$ cat src/rtl/map_query_arbiter.sv
// rtl/map_query_arbiter.sv - round-robin arbiter sharing one map tile-lookup port among N requesters
module map_query_arbiter #(
    parameter int          N         = 5,
    parameter int          MAP_LAT   = 2,
    parameter logic [2:0]  WALL_TYPE = 3'b010
) (
    input  logic              clk_13,
    input  logic              rst,
    input  logic [N-1:0]      req,
    input  logic [10*N-1:0]   req_r,
    input  logic [10*N-1:0]   req_c,
    input  logic              flush,
    output logic [9:0]        map_r,
    output logic [9:0]        map_c,
    input  logic [2:0]        map_type,
    output logic [N-1:0]      ack,
    output logic [2:0]        resp_type,
    output logic              busy,
    output logic [2:0]        grant_idx
);

    localparam logic [0:0] S_IDLE   = 1'b0;
    localparam logic [0:0] S_WAIT   = 1'b1;
    localparam logic [3:0] CNT_INIT = 4'(MAP_LAT - 1);
    localparam logic [2:0] LAST_IDX = 3'(N - 1);

    logic [0:0] state;
    logic [3:0] cnt;
    logic [2:0] ptr;
    logic [2:0] win;
    logic [2:0] win_next;

    // Scan from the highest offset down so the lowest offset from ptr wins.
    always_comb begin
        win = '0;
        for (int k = N - 1; k >= 0; k--) begin
            if (req[(int'(ptr) + k) % N]) begin
                win = 3'((int'(ptr) + k) % N);
            end
        end
        win_next = (win == LAST_IDX) ? 3'd0 : win + 3'd1;
    end

    always_ff @(posedge clk_13 or posedge rst) begin
        if (rst) begin
            state     <= S_IDLE;
            cnt       <= '0;
            ptr       <= '0;
            map_r     <= '0;
            map_c     <= '0;
            ack       <= '0;
            resp_type <= WALL_TYPE;
            busy      <= 1'b0;
            grant_idx <= '0;
        end else begin
            ack <= '0;
            if (flush) begin
                state     <= S_IDLE;
                busy      <= 1'b0;
                resp_type <= WALL_TYPE;
            end else begin
                case (state)
                    S_IDLE: begin
                        if (req != '0) begin
                            map_r     <= req_r[10*win +: 10];
                            map_c     <= req_c[10*win +: 10];
                            grant_idx <= win;
                            ptr       <= win_next;
                            cnt       <= CNT_INIT;
                            busy      <= 1'b1;
                            state     <= S_WAIT;
                        end
                    end
                    default: begin
                        if (cnt != '0) begin
                            cnt <= cnt - 4'd1;
                        end else begin
                            resp_type <= map_type;
                            ack       <= {{(N-1){1'b0}}, 1'b1} << grant_idx;
                            busy      <= 1'b0;
                            state     <= S_IDLE;
                        end
                    end
                endcase
            end
        end
    end

endmodule

$ cat config.mk
export PLATFORM = asap7
export DESIGN_NAME = map_query_arbiter
export DESIGN_NICKNAME = d
export VERILOG_FILES = /design/src/rtl/map_query_arbiter.sv
export SDC_FILE = /design/constraint.sdc
export NUM_CORES = 1
export LEC_CHECK = 0
export BUFFER_PORTS_ARGS = -buffer_cell BUFx4_ASAP7_75t_R
export CAP_MARGIN = 15
export CORE_MARGIN = 1
export CORE_UTILIZATION = 30
export CORNER = TC
export CTS_CLUSTER_SIZE = 8
export DETAILED_ROUTE_END_ITERATION = 10
export SETUP_SLACK_MARGIN = 15.0
export SYNTH_ARGS = -nofsm -noshare
export SYNTH_HDL_FRONTEND = slang
export SYNTH_SLANG_ARGS = --single-unit
$ cat constraint.sdc
# times in ps, capacitances in fF
create_clock -name clk_13 -period 435 [get_ports clk_13]
set_input_delay 21.75 -clock clk_13 [delete_from_list [all_inputs] [get_ports clk_13]]
set_output_delay 21.75 -clock clk_13 [all_outputs]
set_load 2 [all_outputs]
==> out/results.ini <==
[sta]
fin_worst_skew_ps=3.07
max_slew_margin_pct=33.2
max_freq_ghz=2.35
tns_ps=0
fin_crit_ps=426
finalHoldViolCount=0
setup_viol=0
slew_viol_final=0
worst_pin_slew_ps=214
rsz0062_at_grt=yes
post-route-period-util_pct=97.9

[die]
design.core.area_um2=169
die_w_um=15.1
dieArea_um2=227
initial_utilization_pct=30.3
ios=143
rows=48
die-height_um=15.1

[cts]
clockRootBuffer=BUFx4
clkLatencyLatePin_ps=57
cts.sink_count=40
cts_buffers=5
cts_tree=built
clk_pin_slew_ps=26
h-tree-depth=2
clockBufferDepth=2

[global_routing]
grt_max_degree=41
grt_pass1_wl_um=2260
grt_pass1_vias=4347
grt_usage_pct=7.75
grt_overflow=0

[synth]
yosys.area_share.simple_pct=27.5
synth.distinct_cells=42
synth_comb_area_leader=compound AO/OA/AOI/OAI gates
syn_area_um2=51.1
yosys_warnings=1
seq_area_frac_synth_pct=29.7
synth_ff_type=DFFASRHQNx1
syn_inst=406
yosys_register_bits=40
synth.avg_cell_area_um2=0.126
synth_compound_area_share_pct=31.5
synthAdderAreaFrac_pct=0.257
async_flop_share_pct=100
yosys.area_share.xor_xnor_pct=1.25

[critical_path]
critPathMaxStageDelay_ps=68
critPathBufInv=3
worstPathArrival_ps=466
critPathKind=reg2reg
cp.required_ps=475
crit_path_end_kind=flip-flop
path_delay_family=compound AO/OA/AOI/OAI gates
start_kind=flip-flop
crit_chain=BUFx6f -> BUFx6f -> AND2x2 -> AO21x1 -> MAJx2 -> OAI21x1 -> OA22x2 -> OA31x2 -> BUFx10 -> AND2x2 -> OA33x2 -> AO22x2
crit_fanout=40
cp_slowest_cell=DFFASRHQNx1

[finish]
synthToLayoutAreaGrowth_pct=41.9
fill_cells=859
register_area_um2=15.2
multiInputGateArea_um2=31.4
fin_nets=709
drive_gt1_share_pct=64.1
most-common-layout-cells=BUFx4 (147), AND2x2 (91), INVx1 (45), DFFASRHQNx1 (40), TIEHIx1 (40)
design_area_um2=72.6
n_antenna_cell=0
layout_commonest_cell=BUFx4

[min_path]
min_path_type=in2reg

[flow_run]
maxCapViolCount=0

[place]
hpwl_um=1140
placed_area_um2=69.0
io_buffers=142
gp_congestion=0.590

[routing]
num_vias=4729
wl_per_cell_um=2.18
drtIter0Drc=145
via_per_inst=6.80
wirelength_um=1510
drc_errors=0
ant_nets=0
dr.pass1.iters=4

[power_and_ir_drop]
irDropWorstVdd_v=0.00360
powerDensity_nw_per_um2=16000
p_leak_nw=61.1

[run_status]
status=completed

-- layout make-up --
| type | instances | share of cell area, % |
|---|---|---|
| clock buffer | 6 | 0.945 |
| clock inverter | 2 | 0.241 |
| inverter | 48 | 3.09 |
| multi-input combinational | 284 | 43.2 |
| sequential | 40 | 20.9 |
| tap | 96 | 3.86 |
| tie | 40 | 2.41 |
| timing repair buffer | 179 | 25.3 |
-- layer usage --
metal	share of wire (%)	wire length [um]	track usage (%)
M6	0	0	0
M5	6.7	102	3.26
M4	12	188	2.49
M7	0	0	0
M3	44	666	14.2
M2	37	555	18.1
-- what timing repair did --
item | 4_1_cts | 5_1_grt
resized for setup | 3 | 14
setup endpoints to repair | 20 | 20
setup buffers | 5 | 15
gates cloned | 0 | 2
hold buffers | 1 | 0
pin swaps | 0 | 3
hold endpoints to repair | 2 | 0
-- worst min-delay path, delay by kind of cell --
family	cells	cell delay, ps
AO/OA/AOI/OAI	2	41
buffers and inverters	1	22
-- per-stage QoR --
stage	utilization (%)	power [mW]	instances	setup slack (ps)	hold slack [ps]
2_1_floorplan	-	0.876	445	38.4	36.3
3_3_place_gp	40.9	1.02	664	12.4	57.9
3_5_place_dp	40.9	1.03	664	10.7	59.3
4_1_cts	41.8	1.11	678	15.2	8.80
5_1_grt	43.0	1.20	695	12.3	6.58
6_report	43.0	1.16	695	9.10	9.13
-- sequential cells by signal (all words and copies together) (netlist names) --
register / cells
busy: 1
map_c: 10
map_r: 10
ptr: 3
grant_idx: 3
ack: 5
resp_type: 3
cnt: 4
state: 1
-- cells in the mapped netlist, types with 2 or more instances --
library cell,number,area share [%]
OR4x1,6,1.2
AND5x1,2,0.46
XNOR2x2,3,0.94
DFFASRHQNx1,40,30
OR2x2,3,0.51
AND2x2,96,16
OR3x1,11,1.9
OAI21x1,5,1.1
AO22x1,2,0.51
INVx1,46,3.9
AND3x1,12,2.1
NOR3x1,2,0.63
OA21x2,25,5.0
OA211x2,6,1.4
AO211x2,5,2.3
AO22x2,20,5.7
AO21x2,3,0.60
BUFx6f,5,1.4
NAND2x1,9,1.5
AO21x1,17,2.9
OA31x2,3,1.3
AOI21x1,10,2.3
OAI22x1,2,0.57
OA33x2,20,5.7
BUFx3,5,0.86
AND4x1,3,0.60
AOI211x1,2,0.68
NOR2x1,7,1.2
BUFx2,23,3.3
-- power breakdown --
group          total (mW)  switching, mW  internal (mW)
Combinational       0.917          0.403          0.514
Sequential          0.170         0.0189          0.151
Clock              0.0702         0.0393         0.0309
Total                1.16          0.462          0.696
-- final timing paths --
check                           startpoint  endpoint  slack [ps]  cells past startpoint
min in group asynchronous              rst  map_c[5]          18                      2
worst max register to register      ptr[1]  map_r[9]           9                     12
worst max-delay path                ptr[1]  map_r[9]           9                     12
max in group asynchronous              rst    cnt[2]         304                      3
worst min register to register      cnt[1]    cnt[1]          58                      1
worst min-delay path             req_r[45]  map_r[5]           9                      3
-- kinds of logic after synthesis --
logic type	after synthesis
adders and majority gates	1
other	1
DFF	40
AOI/OAI and AO/OA	124
buffers and inverters	81
and+or+nand+nor	155
xor gates and xnor gates	4
Power figures use the tool's default switching activity.
